This design was run with a modified .lib file in place of the original IHP SG13G2 PDK's. Gate delays, capacitances and power were changed (see the excerpt below), so these are not the results of the original IHP SG13G2. The PDK's .lef, .gds and wire RC files are unchanged.

## config.mk

```make
export PLATFORM = ihp-sg13g2
export DESIGN_NAME = exp_fifo
export DESIGN_NICKNAME = d
export VERILOG_FILES = /design/src/rtl/exp_fifo.sv
export SDC_FILE = /design/constraint.sdc
export NUM_CORES = 1
export LEC_CHECK = 0
export BUFFER_PORTS_ARGS = -buffer_cell sg13g2_buf_2
export CORE_ASPECT_RATIO = 0.8
export CORE_MARGIN = 20
export CORE_UTILIZATION = 38
export DETAILED_ROUTE_END_ITERATION = 16
export GPL_TIMING_DRIVEN = 0
export LIB_FILES = /design/modified/sg13g2_stdcell_typ_1p20V_25C.lib
export PLACE_DENSITY = 0.56
export SYNTH_ARGS = -nofsm -noshare
export SYNTH_HDL_FRONTEND = slang
export SYNTH_SLANG_ARGS = --single-unit
```

## constraint.sdc

```tcl
create_clock -name clk -period 1.9 [get_ports clk]
set_clock_uncertainty 0.2 [all_clocks]
set_input_delay 0.285 -clock clk [delete_from_list [all_inputs] [get_ports clk]]
set_output_delay 0.285 -clock clk [all_outputs]
set_load 0.02 [all_outputs]
```

## src/rtl/exp_fifo.sv

```systemverilog
// Ordered list of expected stores: synchronous FIFO with flush and same-cycle push/pop.
module exp_fifo #(
    parameter int DATA_W = 64,
    parameter int DEPTH  = 8
) (
    input  logic                       clk,
    input  logic                       reset,
    input  logic                       push,
    input  logic                       pop,
    input  logic                       flush,
    input  logic [DATA_W-1:0]          din,
    output logic [DATA_W-1:0]          head,
    output logic [$clog2(DEPTH+1)-1:0] count,
    output logic                       full,
    output logic                       empty
);
    localparam int PW = (DEPTH > 1) ? $clog2(DEPTH) : 1;
    localparam int CW = $clog2(DEPTH + 1);

    logic [DATA_W-1:0] mem [DEPTH];
    logic [PW-1:0]     wr_ptr;
    logic [PW-1:0]     rd_ptr;
    logic              do_push;
    logic              do_pop;

    function automatic logic [PW-1:0] ptr_next(input logic [PW-1:0] p);
        return (p == PW'(DEPTH - 1)) ? '0 : p + PW'(1);
    endfunction

    assign full    = (count == CW'(DEPTH));
    assign empty   = (count == '0);
    assign head    = mem[rd_ptr];
    // A full FIFO still accepts a push when a pop frees a slot that same cycle.
    assign do_pop  = pop && !empty;
    assign do_push = push && (!full || do_pop);

    always_ff @(posedge clk or posedge reset) begin
        if (reset) begin
            wr_ptr <= '0;
            rd_ptr <= '0;
            count  <= '0;
        end else if (flush) begin
            wr_ptr <= '0;
            rd_ptr <= '0;
            count  <= '0;
        end else begin
            if (do_push) wr_ptr <= ptr_next(wr_ptr);
            if (do_pop)  rd_ptr <= ptr_next(rd_ptr);
            case ({do_push, do_pop})
                2'b10:   count <= count + CW'(1);
                2'b01:   count <= count - CW'(1);
                default: count <= count;
            endcase
        end
    end

    always_ff @(posedge clk) begin
        if (do_push && !flush) mem[wr_ptr] <= din;
    end

endmodule

```

## ihp-sg13g2_excerpts/config.mk

```make
# Some lines of ihp-sg13g2/config.mk
# The design's config.mk overrides what is set with ?=.
export DONT_USE_CELLS += \
sg13g2_lgcp_1 \
sg13g2_sighold \
sg13g2_slgcp_1 \
sg13g2_dfrbp_2
export CORE_MARGIN ?= 17.5
export PLACE_DENSITY ?= 0.65
export MIN_ROUTING_LAYER    ?= Metal2
export MAX_ROUTING_LAYER    ?= Metal5
```

## ihp-sg13g2_excerpts/tech.lef

```lef
# Some lines of ihp-sg13g2/lef/sg13g2_tech.lef
LAYER Metal2
  TYPE ROUTING ;
  DIRECTION VERTICAL ;
  PITCH 0.48 ;
  WIDTH 0.20 ;
END Metal2
LAYER Metal3
  TYPE ROUTING ;
  DIRECTION HORIZONTAL ;
  PITCH 0.42 ;
  WIDTH 0.20 ;
END Metal3
LAYER Metal4
  TYPE ROUTING ;
  DIRECTION VERTICAL ;
  PITCH 0.48 ;
  WIDTH 0.20 ;
END Metal4
LAYER Metal5
  TYPE ROUTING ;
  DIRECTION HORIZONTAL ;
  PITCH 0.42 ;
  WIDTH 0.20 ;
END Metal5
# Some lines of ihp-sg13g2/lef/sg13g2_stdcell.lef
SITE CoreSite
  CLASS CORE ;
  SIZE 0.48 BY 3.78 ;
END CoreSite
```

## ihp-sg13g2_excerpts/setRC.tcl

```tcl
# Some lines of ihp-sg13g2/setRC.tcl
# kohm/um and pF/um, for estimates until the routed wires are extracted.
set_layer_rc -layer Metal2 -resistance 2.53519E-03 -capacitance 1.69121E-04
set_layer_rc -layer Metal3 -resistance 1.54329E-03 -capacitance 1.82832E-04
set_layer_rc -layer Metal4 -resistance 6.31424E-04 -capacitance 1.66454E-04
set_layer_rc -layer Metal5 -resistance 6.84051E-04 -capacitance 8.57431E-05
set_wire_rc -signal -resistance 2.07259E-03 -capacitance 1.73072E-04
set_wire_rc -clock -resistance 2.48603E-03 -capacitance 1.44812E-04
```

## ihp-sg13g2_excerpts/modified/cells.lib

```liberty
/* modified .lib: these are not the original PDK's values */
/* Excerpt of the modified library that the flow read. It holds, for a selection of cell families,
   the type with the most total area after synthesis (run 1). Some cells of the worst setup path
   after layout (run 1) are included. Delay tables are given for some arcs of that path, cut to the
   rows and columns near its slews and loads. Of an arc's conditions, only those that set its delay
   on the path are kept. The other tables are samples, cut to their first index points. Everything
   else is left out. */
/* /design/modified/sg13g2_stdcell_typ_1p20V_25C.lib (modified) */
library (sg13g2_stdcell_typ_1p20V_25C) {
  delay_model : table_lookup;
  capacitive_load_unit (1,pf);
  leakage_power_unit : "1pW";
  time_unit : "1ns";
  voltage_unit : "1V";
  nom_voltage : 1.2;
  power_lut_template (POWER_7x7ds1) {
    variable_1 : input_transition_time;
    variable_2 : total_output_net_capacitance;
  }
  lu_table_template (TIMING_DELAY_7x7ds1) {
    variable_1 : input_net_transition;
    variable_2 : total_output_net_capacitance;
  }
  power_lut_template (passive_POWER_7x1ds1) {
    variable_1 : input_transition_time;
  }
  cell (sg13g2_a21oi_1) {
    area : 9.072;
    cell_leakage_power : 182.018;
    pin (Y) {
      direction : "output";
      function : "!((A1*A2)+B1)";
      timing () {
        related_pin : "A1";
        timing_sense : negative_unate;
        timing_type : combinational;
        cell_rise (TIMING_DELAY_7x7ds1) {
          index_1 ("0.0186, 0.0966, 0.174");
          index_2 ("0.001, 0.0234");
          values ( \
            "0.03659, 0.139388", \
            "0.0566653, 0.164706", \
            "0.0676545, 0.185993" \
          );
        }
      }
    }
    pin (A1) {
      direction : "input";
      capacitance : 0.00328517;
      rise_capacitance : 0.00325465;
      fall_capacitance : 0.00331569;
    }
    pin (A2) {
      direction : "input";
      capacitance : 0.00332394;
      rise_capacitance : 0.00337444;
      fall_capacitance : 0.00327344;
    }
    pin (B1) {
      direction : "input";
      capacitance : 0.00313734;
      rise_capacitance : 0.00321419;
      fall_capacitance : 0.00306049;
    }
  }
  cell (sg13g2_and2_1) {
    area : 9.072;
    cell_leakage_power : 114.216;
    pin (X) {
      direction : "output";
      function : "(A*B)";
      timing () {
        related_pin : "A";
        timing_sense : positive_unate;
        timing_type : combinational;
        cell_rise (TIMING_DELAY_7x7ds1) {
          index_1 ("0.0186, 0.0966, 0.174");
          index_2 ("0.001, 0.0234, 0.039");
          values ( \
            "0.0669605, 0.136433, 0.180573", \
            "0.0994721, 0.169927, 0.213991", \
            "0.120807, 0.192097, 0.236388" \
          );
        }
      }
    }
    pin (A) {
      direction : "input";
      capacitance : 0.00279682;
      rise_capacitance : 0.00279881;
      fall_capacitance : 0.00279481;
    }
    pin (B) {
      direction : "input";
      capacitance : 0.00278973;
      rise_capacitance : 0.00284845;
      fall_capacitance : 0.00273101;
    }
  }
  cell (sg13g2_buf_16) {
    area : 45.36;
    cell_leakage_power : 1205.29;
    pin (X) {
      direction : "output";
      function : "A";
      internal_power () {
        related_pin : "A";
        rise_power (POWER_7x7ds1) {
          index_1 ("0.0186, 0.0966");
          index_2 ("0.001, 0.3744");
          values ( \
            "0.0688526, 0.0766216", \
            "0.06777, 0.0731623" \
          );
        }
      }
    }
    pin (A) {
      direction : "input";
      capacitance : 0.0136399;
      rise_capacitance : 0.0138686;
      fall_capacitance : 0.0134112;
    }
  }
  cell (sg13g2_buf_2) {
    area : 9.072;
    pin (X) {
      direction : "output";
      function : "A";
      timing () {
        related_pin : "A";
        timing_sense : positive_unate;
        timing_type : combinational;
        cell_rise (TIMING_DELAY_7x7ds1) {
          index_1 ("0.0966, 0.174");
          index_2 ("0.001, 0.0468, 0.078");
          values ( \
            "0.119691, 0.210845, 0.266803", \
            "0.150698, 0.243749, 0.299793" \
          );
        }
      }
    }
    pin (A) {
      direction : "input";
      capacitance : 0.00209541;
      rise_capacitance : 0.0021304;
      fall_capacitance : 0.00206042;
    }
  }
  cell (sg13g2_dfrbpq_1) {
    area : 48.9888;
    cell_leakage_power : 469.675;
    pin (Q) {
      direction : "output";
      function : "IQ";
    }
    pin (CLK) {
      direction : "input";
      capacitance : 0.00252041;
      rise_capacitance : 0.00270211;
      fall_capacitance : 0.00230842;
      internal_power () {
        rise_power (passive_POWER_7x1ds1) {
          index_1 ("0.0186, 0.0966");
          values ( \
            "0.0154655, 0.0149247" \
          );
        }
      }
    }
    pin (D) {
      direction : "input";
      capacitance : 0.00129185;
      rise_capacitance : 0.00128267;
      fall_capacitance : 0.00130105;
    }
    pin (RESET_B) {
      direction : "input";
      capacitance : 0.00462886;
      rise_capacitance : 0.0046379;
      fall_capacitance : 0.00462133;
    }
    ff (IQ,IQN) {
      clear : "RESET_B'";
      clocked_on : "CLK";
      next_state : "D";
    }
  }
  cell (sg13g2_dfrbpq_2) {
    area : 50.8032;
    pin (Q) {
      direction : "output";
      function : "IQ";
      timing () {
        related_pin : "CLK";
        timing_sense : non_unate;
        timing_type : rising_edge;
        cell_rise (TIMING_DELAY_7x7ds1) {
          index_1 ("0.0186, 0.0966");
          index_2 ("0.0468, 0.078");
          values ( \
            "0.196181, 0.231899", \
            "0.226964, 0.262655" \
          );
        }
      }
    }
    pin (CLK) {
      direction : "input";
      capacitance : 0.00252894;
      rise_capacitance : 0.00271095;
      fall_capacitance : 0.0023166;
    }
    pin (D) {
      direction : "input";
      capacitance : 0.00129518;
      rise_capacitance : 0.00128613;
      fall_capacitance : 0.00130425;
    }
    pin (RESET_B) {
      direction : "input";
      capacitance : 0.00466896;
      rise_capacitance : 0.00467838;
      fall_capacitance : 0.0046611;
    }
    ff (IQ,IQN) {
      clear : "RESET_B'";
      clocked_on : "CLK";
      next_state : "D";
    }
  }
  cell (sg13g2_inv_1) {
    area : 5.4432;
    cell_leakage_power : 49.1425;
    pin (Y) {
      direction : "output";
      function : "!(A)";
      timing () {
        related_pin : "A";
        timing_sense : negative_unate;
        timing_type : combinational;
        cell_rise (TIMING_DELAY_7x7ds1) {
          index_1 ("0.0186, 0.0966, 0.174");
          index_2 ("0.001, 0.0234, 0.039");
          values ( \
            "0.0273511, 0.112913, 0.170422", \
            "0.0529784, 0.169414, 0.229215", \
            "0.0657809, 0.21417, 0.280945" \
          );
        }
      }
    }
    pin (A) {
      direction : "input";
      capacitance : 0.00246601;
      rise_capacitance : 0.00251051;
      fall_capacitance : 0.00242151;
    }
  }
  cell (sg13g2_mux2_1) {
    area : 18.144;
    cell_leakage_power : 399.069;
    pin (X) {
      direction : "output";
      function : "(!S*A0)+(S*A1)";
      internal_power () {
        related_pin : "S";
        rise_power (POWER_7x7ds1) {
          index_1 ("0.0186, 0.0966, 0.174");
          index_2 ("0.001, 0.0234");
          values ( \
            "0.0116183, 0.0121054", \
            "0.0115014, 0.0119638", \
            "0.0114614, 0.0118333" \
          );
        }
      }
    }
    pin (A0) {
      direction : "input";
      capacitance : 0.00241908;
      rise_capacitance : 0.00245602;
      fall_capacitance : 0.00238213;
    }
    pin (A1) {
      direction : "input";
      capacitance : 0.00250961;
      rise_capacitance : 0.0025464;
      fall_capacitance : 0.00247282;
    }
    pin (S) {
      direction : "input";
      capacitance : 0.00439377;
      rise_capacitance : 0.00443403;
      fall_capacitance : 0.00435351;
    }
  }
  cell (sg13g2_mux2_2) {
    area : 19.9584;
    pin (X) {
      direction : "output";
      function : "(!S*A0)+(S*A1)";
      timing () {
        related_pin : "A0";
        timing_sense : positive_unate;
        timing_type : combinational;
        cell_fall (TIMING_DELAY_7x7ds1) {
          index_1 ("0.0186, 0.0966");
          index_2 ("0.001, 0.0468");
          values ( \
            "0.100916, 0.176831", \
            "0.12951, 0.205622" \
          );
        }
      }
    }
    pin (A0) {
      direction : "input";
      capacitance : 0.00241171;
      rise_capacitance : 0.00244605;
      fall_capacitance : 0.00237736;
    }
    pin (A1) {
      direction : "input";
      capacitance : 0.00250148;
      rise_capacitance : 0.00253595;
      fall_capacitance : 0.00246702;
    }
    pin (S) {
      direction : "input";
      capacitance : 0.0043867;
      rise_capacitance : 0.00442708;
      fall_capacitance : 0.0043463;
    }
  }
  cell (sg13g2_mux4_1) {
    area : 38.1024;
    pin (X) {
      direction : "output";
      function : "(A0*(!S0*!S1))+(A1*(S0*!S1))+(A2*(!S0*S1))+(A3*(S0*S1))";
      timing () {
        related_pin : "S0";
        timing_sense : negative_unate;
        timing_type : combinational;
        when : "(A2 * !A3 * S1)";
        cell_fall (TIMING_DELAY_7x7ds1) {
          index_1 ("0.0186, 0.0966, 0.174");
          index_2 ("0.001, 0.0234");
          values ( \
            "0.167558, 0.23717", \
            "0.201608, 0.271099", \
            "0.223329, 0.292744" \
          );
        }
      }
    }
    pin (A0) {
      direction : "input";
      capacitance : 0.00242069;
      rise_capacitance : 0.00245852;
      fall_capacitance : 0.00238286;
    }
    pin (A1) {
      direction : "input";
      capacitance : 0.00240097;
      rise_capacitance : 0.00243648;
      fall_capacitance : 0.00236548;
    }
    pin (A2) {
      direction : "input";
      capacitance : 0.00241951;
      rise_capacitance : 0.00245584;
      fall_capacitance : 0.00238319;
    }
    pin (A3) {
      direction : "input";
      capacitance : 0.00247324;
      rise_capacitance : 0.00250855;
      fall_capacitance : 0.00243793;
    }
    pin (S0) {
      direction : "input";
      capacitance : 0.00717644;
      rise_capacitance : 0.00855267;
      fall_capacitance : 0.0058002;
    }
    pin (S1) {
      direction : "input";
      capacitance : 0.0043657;
      rise_capacitance : 0.00441377;
      fall_capacitance : 0.00431764;
    }
  }
  cell (sg13g2_nand3_1) {
    area : 9.072;
    cell_leakage_power : 73.2352;
    pin (Y) {
      direction : "output";
      function : "!(A*B*C)";
      timing () {
        related_pin : "A";
        timing_sense : negative_unate;
        timing_type : combinational;
        cell_rise (TIMING_DELAY_7x7ds1) {
          index_1 ("0.0186, 0.0966, 0.174");
          index_2 ("0.001, 0.0234");
          values ( \
            "0.0294614, 0.102795", \
            "0.0566883, 0.152223", \
            "0.0701989, 0.191501" \
          );
        }
      }
    }
    pin (A) {
      direction : "input";
      capacitance : 0.00233261;
      rise_capacitance : 0.00236175;
      fall_capacitance : 0.00230348;
    }
    pin (B) {
      direction : "input";
      capacitance : 0.00243769;
      rise_capacitance : 0.00252308;
      fall_capacitance : 0.0023523;
    }
    pin (C) {
      direction : "input";
      capacitance : 0.00241313;
      rise_capacitance : 0.0025112;
      fall_capacitance : 0.00231505;
    }
  }
  cell (sg13g2_nor3_2) {
    area : 16.3296;
    cell_leakage_power : 235.852;
    pin (Y) {
      direction : "output";
      function : "!(A+B+C)";
      timing () {
        related_pin : "A";
        timing_sense : negative_unate;
        timing_type : combinational;
        cell_rise (TIMING_DELAY_7x7ds1) {
          index_1 ("0.0186, 0.0966, 0.174");
          index_2 ("0.001, 0.0468, 0.078");
          values ( \
            "0.0963522, 0.378828, 0.568324", \
            "0.130949, 0.416582, 0.606764", \
            "0.151489, 0.446579, 0.636816" \
          );
        }
      }
    }
    pin (A) {
      direction : "input";
      capacitance : 0.0055869;
      rise_capacitance : 0.00552309;
      fall_capacitance : 0.00565071;
    }
    pin (B) {
      direction : "input";
      capacitance : 0.00557925;
      rise_capacitance : 0.00557765;
      fall_capacitance : 0.00558084;
    }
    pin (C) {
      direction : "input";
      capacitance : 0.00540469;
      rise_capacitance : 0.00557086;
      fall_capacitance : 0.00523852;
    }
  }
  cell (sg13g2_o21ai_1) {
    area : 9.072;
    cell_leakage_power : 134.238;
    pin (Y) {
      direction : "output";
      function : "!((A1+A2)*B1)";
      timing () {
        related_pin : "A1";
        timing_sense : negative_unate;
        timing_type : combinational;
        cell_rise (TIMING_DELAY_7x7ds1) {
          index_1 ("0.0186, 0.0966, 0.174");
          index_2 ("0.001, 0.0234");
          values ( \
            "0.0641678, 0.214682", \
            "0.0915344, 0.245791", \
            "0.109329, 0.272414" \
          );
        }
      }
    }
    pin (A1) {
      direction : "input";
      capacitance : 0.00377614;
      rise_capacitance : 0.00387988;
      fall_capacitance : 0.00367239;
    }
    pin (A2) {
      direction : "input";
      capacitance : 0.00374147;
      rise_capacitance : 0.00395084;
      fall_capacitance : 0.0035321;
    }
    pin (B1) {
      direction : "input";
      capacitance : 0.00359479;
      rise_capacitance : 0.00369557;
      fall_capacitance : 0.003494;
    }
  }
  cell (sg13g2_or3_1) {
    area : 12.7008;
    cell_leakage_power : 93.8807;
    pin (X) {
      direction : "output";
      function : "(A+B+C)";
      timing () {
        related_pin : "A";
        timing_sense : positive_unate;
        timing_type : combinational;
        cell_rise (TIMING_DELAY_7x7ds1) {
          index_1 ("0.0186, 0.0966, 0.174");
          index_2 ("0.001, 0.0234");
          values ( \
            "0.0490629, 0.10047", \
            "0.0801359, 0.131843", \
            "0.101262, 0.153798" \
          );
        }
      }
    }
    pin (A) {
      direction : "input";
      capacitance : 0.00197161;
      rise_capacitance : 0.00197966;
      fall_capacitance : 0.00196358;
    }
    pin (B) {
      direction : "input";
      capacitance : 0.001921;
      rise_capacitance : 0.00194893;
      fall_capacitance : 0.00189307;
    }
    pin (C) {
      direction : "input";
      capacitance : 0.00182634;
      rise_capacitance : 0.00189954;
      fall_capacitance : 0.00175315;
    }
  }
  cell (sg13g2_tiehi) {
    area : 7.2576;
    cell_leakage_power : 52.8402;
    pin (L_HI) {
      direction : "output";
      function : "1";
    }
  }
  cell (sg13g2_xor2_1) {
    area : 14.5152;
    cell_leakage_power : 171.88;
    pin (X) {
      direction : "output";
      function : "(A^B)";
      timing () {
        related_pin : "A";
        timing_sense : non_unate;
        timing_type : combinational;
        cell_rise (TIMING_DELAY_7x7ds1) {
          index_1 ("0.0186, 0.0966, 0.174");
          index_2 ("0.001, 0.0234");
          values ( \
            "0.0587262, 0.190667", \
            "0.0873396, 0.223767", \
            "0.10485, 0.25163" \
          );
        }
      }
    }
    pin (A) {
      direction : "input";
      capacitance : 0.0052282;
      rise_capacitance : 0.00529042;
      fall_capacitance : 0.00516596;
    }
    pin (B) {
      direction : "input";
      capacitance : 0.00467341;
      rise_capacitance : 0.00474726;
      fall_capacitance : 0.00459955;
    }
  }
}
```

The following results are with the modified .lib, not the original.
* Word level (Yosys, flattened, before mapping)
Memory sizes are Yosys's and may differ from the RTL's.
Index checks and enable logic that the tools add are counted.
** Storage, ports and cells
- Register bits :: 10
- RAM bits :: 512
- Bits of input ports :: 69
- Output and inout bits :: 70
- Word-level logic and storage cells :: 34
- Memories :: 1
** Operators by class
- $add $sub $neg :: 4
- Equal/unequal tests :: 5
- Muxes and demuxes :: 10
- Reduce and logical (&&, ||, !) cells :: 11
** Memory list
- mem :: words 8, bits a word 64, read ports 1, clocked after memory_dff 0, wr ports 1, line 20 : logic [DATA_W-1:0] mem [DEPTH];
** Operators by type and width (count)
- $mux W3 :: 6
- $pmux W4 S2 :: 1
- $add A3 B1 Y3 const B :: 2
- $eq A3 B3 Y1 const B :: 2
- $add A4 B1 Y4 const B :: 1
- $eq A4 B4 Y1 const B :: 1
- $logic_not A4 Y1 :: 1
- $mux W4 :: 1
- $reduce_bool A2 Y1 :: 2
- $sub A4 B1 Y4 const B :: 1
- $logic_and A1 B1 Y1 :: 3
- $logic_not A1 Y1 :: 3
- $reduce_bool A3 Y1 :: 1
- $eq A2 B1 Y1 const B :: 1
- $eq A2 B2 Y1 const B :: 1
- $mux W1 :: 2
- $logic_or A1 B1 Y1 :: 1

* Depth between registers and ports, before layout
Gate-level depths: netlist (run 1).
- Depth in word-level cells :: 8
- Mapped depth :: 9
- Gate-level depth less buffers :: 4

* Worst setup path before layout (run 1)
Ideal clock, no wire load.
- Kind :: register to register
- Start :: register count[2]
- End :: memory mem[1][13]
- Library setup time :: 0.099 ns
- Arrival time :: 1.347 ns
- Required time :: 1.601 ns
- Setup slack :: 0.254 ns
- Stages on the path, launching flop included :: 10
- Path buffers :: 5
- Period minus slack after synthesis :: 1.646 ns
- Path through :: dfrbpq_1 > buf_16 > nand2b_2 > nor4_2 > buf_8 > or3_1 > buf_8 > buf_16 > buf_16 > mux2_1
** On the way
- Cells in the longest elaborated chain, start to end :: 8
- Elaborated cells between the ends (all ways) :: 10
- Those cells by class :: 1 x eq/ne; 2 x mux; 7 x reduce/logical
** Ends and longest elaborated chain
- start, declared :: line 13 : output logic [$clog2(DEPTH+1)-1:0] count,
- start signal, assigned :: line 50 : 2'b10: count <= count + CW'(1);
- start signal, assigned :: line 51 : 2'b01: count <= count - CW'(1);
- start signal, assigned :: line 52 : default: count <= count;
- $logic_not A4 Y1 :: line 31 : assign empty = (count == '0);
- $logic_not A1 Y1 :: line 34 : assign do_pop = pop && !empty;
- $logic_and A1 B1 Y1 :: line 34
- $logic_or A1 B1 Y1 * :: line 35 : assign do_push = push && (!full || do_pop);
- $logic_and A1 B1 Y1 * :: line 35
- $logic_and A1 B1 Y1 * :: line 58 : if (do_push && !flush) mem[wr_ptr] <= din;
- $mux W1 * :: line 58
- $mux W1 (implied by the code) * :: line 58
- end, declared :: line 20
Mark *: on every way between the ends. The rest lies on a longest branch, timed or not.

* Worst setup path after layout (run 1)
- Start :: register rd_ptr[0]
- End :: output port head[52]
** On the way
- Cells in the longest elaborated chain, start to end :: 1
** Ends and longest elaborated chain
- start, declared :: line 22 : logic [PW-1:0] rd_ptr;
- start signal, assigned :: line 48 : if (do_pop) rd_ptr <= ptr_next(rd_ptr);
- $mem_v2 Z8 W64
- end, declared :: line 12 : output logic [DATA_W-1:0] head,
Every way passes these cells.

* The excerpt's cells in the synthesized netlist (run 1)
** Cells by type
- dfrbpq_1 :: count 522, area 25572.2 µm²
- mux2_1 :: count 577, area 10469.1 µm²
- mux4_1 :: count 128, area 4877.1 µm²
- buf_16 :: count 31, area 1406.2 µm²
- buf_2 :: count 13, area 117.9 µm²
- or3_1 :: count 6, area 76.2 µm²
- nand3_1 :: count 7, area 63.5 µm²
- nor3_2 :: count 3, area 49.0 µm²
- a21oi_1 :: count 5, area 45.4 µm²
- o21ai_1 :: count 5, area 45.4 µm²
- xor2_1 :: count 3, area 43.5 µm²
- inv_1 :: count 5, area 27.2 µm²
- and2_1 :: count 1, area 9.1 µm²
- tiehi :: count 1, area 7.3 µm²
- other types (18) :: count 165, area 1730.9 µm²
- total :: count 1472, area 44539.9 µm²

* Worst setup path after layout (run 1), arc by arc
Extracted parasitics: loads include the wires, and delays are computed at the effective capacitance, not at the whole load.
** Launch
- Kind :: register to output
- Clock arrival at the launching flip-flop :: 0.4120 ns
** Arc by arc
- dfrbpq_2 :: timing arc CLK to Q, edges rise to rise, wire delay to the input 0.0000 ns, input slew 0.0325 ns, load capacitance 0.0772 pF, arc delay 0.2351 ns
- buf_2 :: timing arc A to X, edges rise to rise, wire delay to the input 0.0023 ns, input slew 0.1330 ns, load capacitance 0.0135 pF, arc delay 0.1594 ns
- buf_8 :: timing arc A to X, edges rise to rise, wire delay to the input 0.0003 ns, input slew 0.0539 ns, load capacitance 0.0395 pF, arc delay 0.1124 ns
- buf_8 :: timing arc A to X, edges rise to rise, wire delay to the input 0.0008 ns, input slew 0.0426 ns, load capacitance 0.1080 pF, arc delay 0.1378 ns
- mux4_1 :: timing arc S0 to X, edges rise to fall, wire delay to the input 0.0048 ns, input slew 0.0849 ns, load capacitance 0.0090 pF, arc delay 0.2214 ns
- mux2_2 :: timing arc A0 to X, edges fall to fall, wire delay to the input 0.0001 ns, input slew 0.0476 ns, load capacitance 0.0182 pF, arc delay 0.1398 ns
- buf_8 :: timing arc A to X, edges fall to fall, wire delay to the input 0.0005 ns, input slew 0.0497 ns, load capacitance 0.0225 pF, arc delay 0.1094 ns
** End of the path
- Arrival time :: 1.5364 ns
- Required time :: 1.4150 ns
- Setup slack :: -0.1214 ns

The following results are with the modified .lib, not the original.
==> flow_metrics.tcl, run 1 <==
set metrics [dict create \
    synth_area_um2 44500 \
    place_ws_ps -1410 \
    grt_util_all_layers_pct 7.81 \
    synth_compound_area_share_pct 0.293 \
    slowest_stage "dfrbpq_2" \
    synthSimpleGateAreaFrac_pct 1.10 \
    hp-class "reg -> reg" \
    min_path_cells 1 \
    overflow 0 \
    path_cells "buf_2 > buf_8 > buf_8 > mux4_1 > mux2_2 > buf_8" \
    synth_largest_area_cell "dfrbpq_1" \
    path_clk_slew_ps 30 \
    crit_fanout 8 \
    p_leak_uw 3.87 \
    clock_sinks 522 \
    finalMaxSlewViolations 0 \
    routedWlPerCell_um 37.3 \
    rr_endpoint "mem[5][18]" \
    power_frac_seq_pct 62.1 \
    power.density_nw_per_um2 651 \
    syn_avg_cell_area_um2 30.3 \
    drt_iter0_drc 466 \
    maxCapViolCount 0 \
    crit_top_cell "buf_8" \
    n_antenna_cell 0 \
    cts_tree "done" \
    clock.fmax_ghz 0.495 \
    cts-root-buf "buf_16" \
    switching_share_pct 12.9 \
    portBuffers 71 \
    avgViaCountPerCell 5.78 \
    drive_gt1_share_pct 16.9 \
    cp.arrival_ps 1540 \
    grt_max_degree 17 \
    synth_top_area_share_pct 57.4 \
    fin_nets 2406 \
    taps 0 \
    status "finished with violations" \
    combPwrFrac_pct 11.6 \
    post-route-min-period_ps 2020 \
    fp.dieW_um 423 \
    die_h_um 346 \
    final_util_pct 51.2 \
    grt_pass1_vias 15400 \
    wl_mm 87.6 \
    synth.area.top_cells "dfrbpq_1 57%, mux2_1 24%, mux4_1 11%, buf_16 3.2%, buf_1 1.7%" \
    synth-xor-area-share_pct 0.0978 \
    clock_path_buffers 3 \
    whs_endpoint "mem[5][20]" \
    worst-path-buf-inv 4 \
    setup.worst_path.end_class "primary output" \
    finalSetupViolations 63 \
    dr.pass1.iters 4 \
    yosys_most_used_dff "dfrbpq_1" \
    cp-start-kind "flip-flop" \
    synth-seq-area-share_pct 57.4 \
    ys.warnings.count 1 \
    hp-start "mem[5][20]" \
    design.core.area_um2 116000 \
    fin_crit_sh_pct 106 \
    grt_setup_unrepaired "true" \
    hpwl_mm 64.2 \
    reg2reg_from "count[3]" \
    antenna_left 0 \
    rows 80 \
    hold_violations 0 \
    vdd.ir_drop.worst_uv 9230 \
    place_congestion 0.468 \
    failed_checks "max-fanout violations, negative setup slack" \
    p_sw_uw 4970 \
    h-tree-depth 4 \
    drv_fanout 1 \
    relSlewSlack_pct 85.9 \
    synth_mux_area_share_pct 34.5 \
    ys_ff_latch 522 \
    r2r_setup_slack_ps 30 \
    cts_buffers 83 \
    worstMarginPinSlew_ps 354 \
    p_clk_share_pct 26.3 \
    required_ps 1410 \
    synth_comb_area_leader "multiplexers" \
    grt_pass1_wl_mm 128 \
    crit_path_max_incr_delay_ps 240 \
    initial_utilization_pct 38.5 \
    crit_family "buffers and inverters" \
    dieArea_um2 146000 \
    insertion_delay_ps 410 \
    ys_types 32 \
    syn2layout_area_growth_pct 33.0 \
    synthCells 1472 \
    drc 0 \
    vias 13600 \
    setup_slack_ps -121 \
    rr_worst_depth 12 \
    p_int_uw 33600 \
    io_pins 139 \
    worstSetupPathType "reg -> out" \
    antenna_found_initial 0 \
]
-- flip-flops by register name (all words and copies together) (netlist names) --
register  count
rd_ptr        3
mem         512
count         4
wr_ptr        3
-- area by class of cell --
class	count	area (um^2)
plain buffers	169	3410
tie cells	512	3720
multi-input cells	766	16000
inverters	6	38.1
repair buffers	277	6010
clock buffers	98	4450
fillers	5828	56400
flip-flops and latches	522	25600
-- per-stage QoR --
stage	instances	cell area, um^2	hold WS, ps	power (uW)	TNS (ps)
global route	2350	59200	58.0	39600	-20520
floorplan	1983	48200	43.8	26900	0
finish	2350	59200	57.3	38600	-4690
CTS	2343	58700	45.4	38700	-18520
detailed placement	2148	49600	52.4	27900	-483940
global placement	2054	48900	51.3	27800	-37300
-- Yosys cell counts, types with 5 or more instances --
cell type and instances:
mux2_1 577, dfrbpq_1 522, buf_2 13, nor2_1 6, nand2_1 5, buf_16 31, nand3_1 7, a21oi_1 5
buf_1 103, inv_1 5, buf_8 23, mux4_1 128, o21ai_1 5, or3_1 6, buf_4 7
-- layer usage --
layer	routed length, um	track usage (%)
Metal5	0	0
Metal4	771	0
Metal3	39800	13.2
Metal2	47000	18.5
-- cell families (layout without fill, tap and decap cells) --
group / after synthesis / after routing
buffers and inverters: 183 / 550
other: 1 / 512
flip-flops: 522 / 522
AND/OR/NAND/NOR: 45 / 45
AO/OA/AOI/OAI: 13 / 13
multiplexers: 705 / 705
XOR/XNOR: 3 / 3
-- layout by cell type (no fill, tap or decap), drive strengths merged --
master / Yosys / routed
a21o: 2 / 2
nand4: 1 / 1
and2: 1 / 1
nand2b: 2 / 2
nand2: 5 / 5
tiehi: 1 / 512
nand3: 7 / 7
nand3b: 3 / 3
o21ai: 5 / 5
dlygate4sd3: 0 / 69
or4: 2 / 2
dfrbpq: 522 / 522
or2: 1 / 1
or3: 6 / 6
nor2: 6 / 6
nor3: 6 / 6
nor4: 2 / 2
mux2: 577 / 577
a21oi: 5 / 5
xor2: 3 / 3
buf: 177 / 475
a221oi: 1 / 1
inv: 6 / 6
mux4: 128 / 128
nor2b: 3 / 3
-- power by group through the flow --
stage	registers, uW	logic (uW)	clock network, uW
after global routing	24100	4770	10700
final	24000	4480	10200
after CTS	24000	4400	10300
after global placement	24100	3680	0
after floorplan	24000	2940	0
after detailed placement	24200	3760	0
-- worst register-to-register path, stage by stage (launching register included) --
cell and delay [ps]:
dfrbpq_2 150, buf_8 100, nand2b_2 50, nor4_2 50
buf_2 150, buf_8 130, buf_16 90, nor3_2 190
buf_16 170, buf_16 110, buf_16 110, buf_8 120
mux2_1 150
-- timing repair --
item                                    4_1_cts  5_1_grt
pin swaps                                     8        4
hold endpoints to repair                    519        0
setup buffers                                33       12
endpoints found under the setup margin      564      509
hold buffers                                 69        0
gates resized for setup                     432       53
-- worst max path at each step --
stage                       endpoint  depth (start not counted)  slack, ps      start
after floorplan           mem[1][13]                          9        250   count[2]
after global placement      head[29]                          6       -630  rd_ptr[0]
after detailed placement  mem[2][55]                         11      -1410        pop
after CTS                   head[63]                          5       -230  rd_ptr[0]
after global routing        head[30]                          6       -270  rd_ptr[0]
final                       head[52]                          6       -120  rd_ptr[0]
(Power assumes the default switching activity.)
==> inputs of run 2 (changes only) <==
--- a/config.mk
+++ b/config.mk
@@ -13,6 +13,7 @@
 export GPL_TIMING_DRIVEN = 0
 export LIB_FILES = /design/modified/sg13g2_stdcell_typ_1p20V_25C.lib
 export PLACE_DENSITY = 0.56
+export RECOVER_POWER = 100
 export SYNTH_ARGS = -nofsm -noshare
 export SYNTH_HDL_FRONTEND = slang
 export SYNTH_SLANG_ARGS = --single-unit
The following results are with the modified .lib, not the original.
==> flow_metrics.tcl, run 2 (synthesis gave the netlist of run 1 again) <==
set metrics [dict create \
    status "finished with violations" \
    reg_top3 "mem (512), count (4)" \
    worstSetupPathType "reg -> reg" \
    layout_common_cells "563 x mux2_1, 518 x dfrbpq_1, 512 x tiehi" \
    p_total_uw 38600 \
    hp-class "reg -> reg" \
    overflow 0 \
    worstMarginPinSlew_ps 345 \
    final.setup.tns_ps -42020 \
    antenna_found_initial 0 \
    r2r_setup_slack_ps -150 \
    n_antenna_cell 0 \
    routed-wl-metal4_um 589 \
    design.core.area_um2 116000 \
    insertion_delay_ps 420 \
    finalMaxSlewViolations 0 \
    hpwl_mm 64.2 \
    largest-register "mem" \
    grt_util_all_layers_pct 7.81 \
    fin_area_um2 59000 \
    grt_pass1_wl_mm 128 \
    syn2layout_area_growth_pct 32.5 \
    failed_checks "max-fanout violations, negative setup slack" \
    cts-root-buf "buf_16" \
    rows 80 \
    finalSetupViolations 485 \
    cp.arrival_ps 2170 \
    die_h_um 346 \
    fin_crit_sh_pct 108 \
    post_dp_cell_area_um2 49600 \
    avgViaCountPerCell 5.81 \
    final_common_cell "mux2_1" \
    dr.pass1.iters 4 \
    wl_mm 87.7 \
    grt_setup_unrepaired "true" \
    fin_nets 2406 \
    initial_utilization_pct 38.5 \
    drive_gt1_share_pct 16.3 \
    critPathCapture "mem[1][59]" \
    crit_fanout 8 \
    antenna_left 0 \
    power.density_nw_per_um2 653 \
    hold_ws_ps 57.3 \
    grt_pass1_vias 15400 \
    portBuffers 71 \
    largest_reg_flops 512 \
    taps 0 \
    maxCapViolCount 0 \
    rr_worst_depth 11 \
    io_pins 139 \
    vias 13600 \
    metal3_length_mm 39.8 \
    setup.worst_path.end_class "flip-flop" \
    drc 0 \
    fp.dieW_um 423 \
    hold_violations 0 \
    grt_max_degree 17 \
    cts_buffers 83 \
    required_ps 2020 \
    post-route-min-period_ps 2050 \
    vdd.ir_drop.worst_uv 9240 \
    h-tree-depth 4 \
    p_leak_uw 3.88 \
    drt_iter0_drc 440 \
    rr_endpoint "mem[1][59]" \
    dieArea_um2 146000 \
    place_ws_ps -1410 \
    hp-start "mem[5][20]" \
    path_clk_slew_ps 30 \
    setup_slack_ps -152 \
    drv_fanout 1 \
    clock.fmax_ghz 0.487 \
    routedWlPerCell_um 37.3 \
    clock_sinks 522 \
    relSlewSlack_pct 86.3 \
    place_congestion 0.468 \
    reg2reg_from "count[0]" \
    cts_tree "done" \
    cp-start-kind "flip-flop" \
    startpoint "count[0]" \
    metal2_length_mm 47.3 \
    clock_path_buffers 3 \
]
[run 2: layout make-up]
type / count / area, um^2
clock buffer: 98 / 4450
tie: 512 / 3720
sequential: 522 / 25600
timing repair buffer: 277 / 5920
buffer: 169 / 3310
inverter: 6 / 38.1
multi-input combinational: 766 / 16000
fill: 5854 / 56700
[run 2: power by group]
group	total (uW)	switching, uW	internal, uW
sequential	24000	446	23500
clock	10200	3140	7010
combinational	4460	1380	3080
[run 2: repair_timing]
action | in CTS | in global routing
endpoints found under the hold margin | 519 | 0
pin swaps | 8 | 4
hold buffers | 69 | 0
gates resized for setup | 432 | 53
setup buffers | 33 | 12
setup endpoints to repair | 564 | 509
[run 2: worst min-delay path by stage]
stage / end / cells past startpoint
floorplan: mem[5][13] / 1
CTS: count[1] / 5
global placement: mem[6][54] / 1
finish: mem[5][20] / 1
detailed placement: mem[6][28] / 1
global route: count[1] / 5
[run 2: per-layer routing]
layer	share of wire [%]	vias to the layer above	track usage [%]
Metal2	54	6336	18.5
Metal1	-	7224	-
Metal4	0.67	4	0
Metal5	0.011	-	0
Metal3	45	85	13.2
[run 2: stage by stage]
stage          instances  util [%]
2_1_floorplan       1983         -
3_3_place_gp        2054      42.3
3_5_place_dp        2148      42.9
4_1_cts             2343      50.7
5_1_grt             2350      51.0
6_report            2350      51.0
[run 2: worst max-delay path, stage by stage, from the launching register on]
cell and delay (ps):
dfrbpq_1 150, buf_1 160, nor4_1 270, buf_2 220, buf_8 130, buf_16 90
or3_1 80, buf_2 150, buf_16 140, buf_16 110, buf_16 100, mux2_1 140
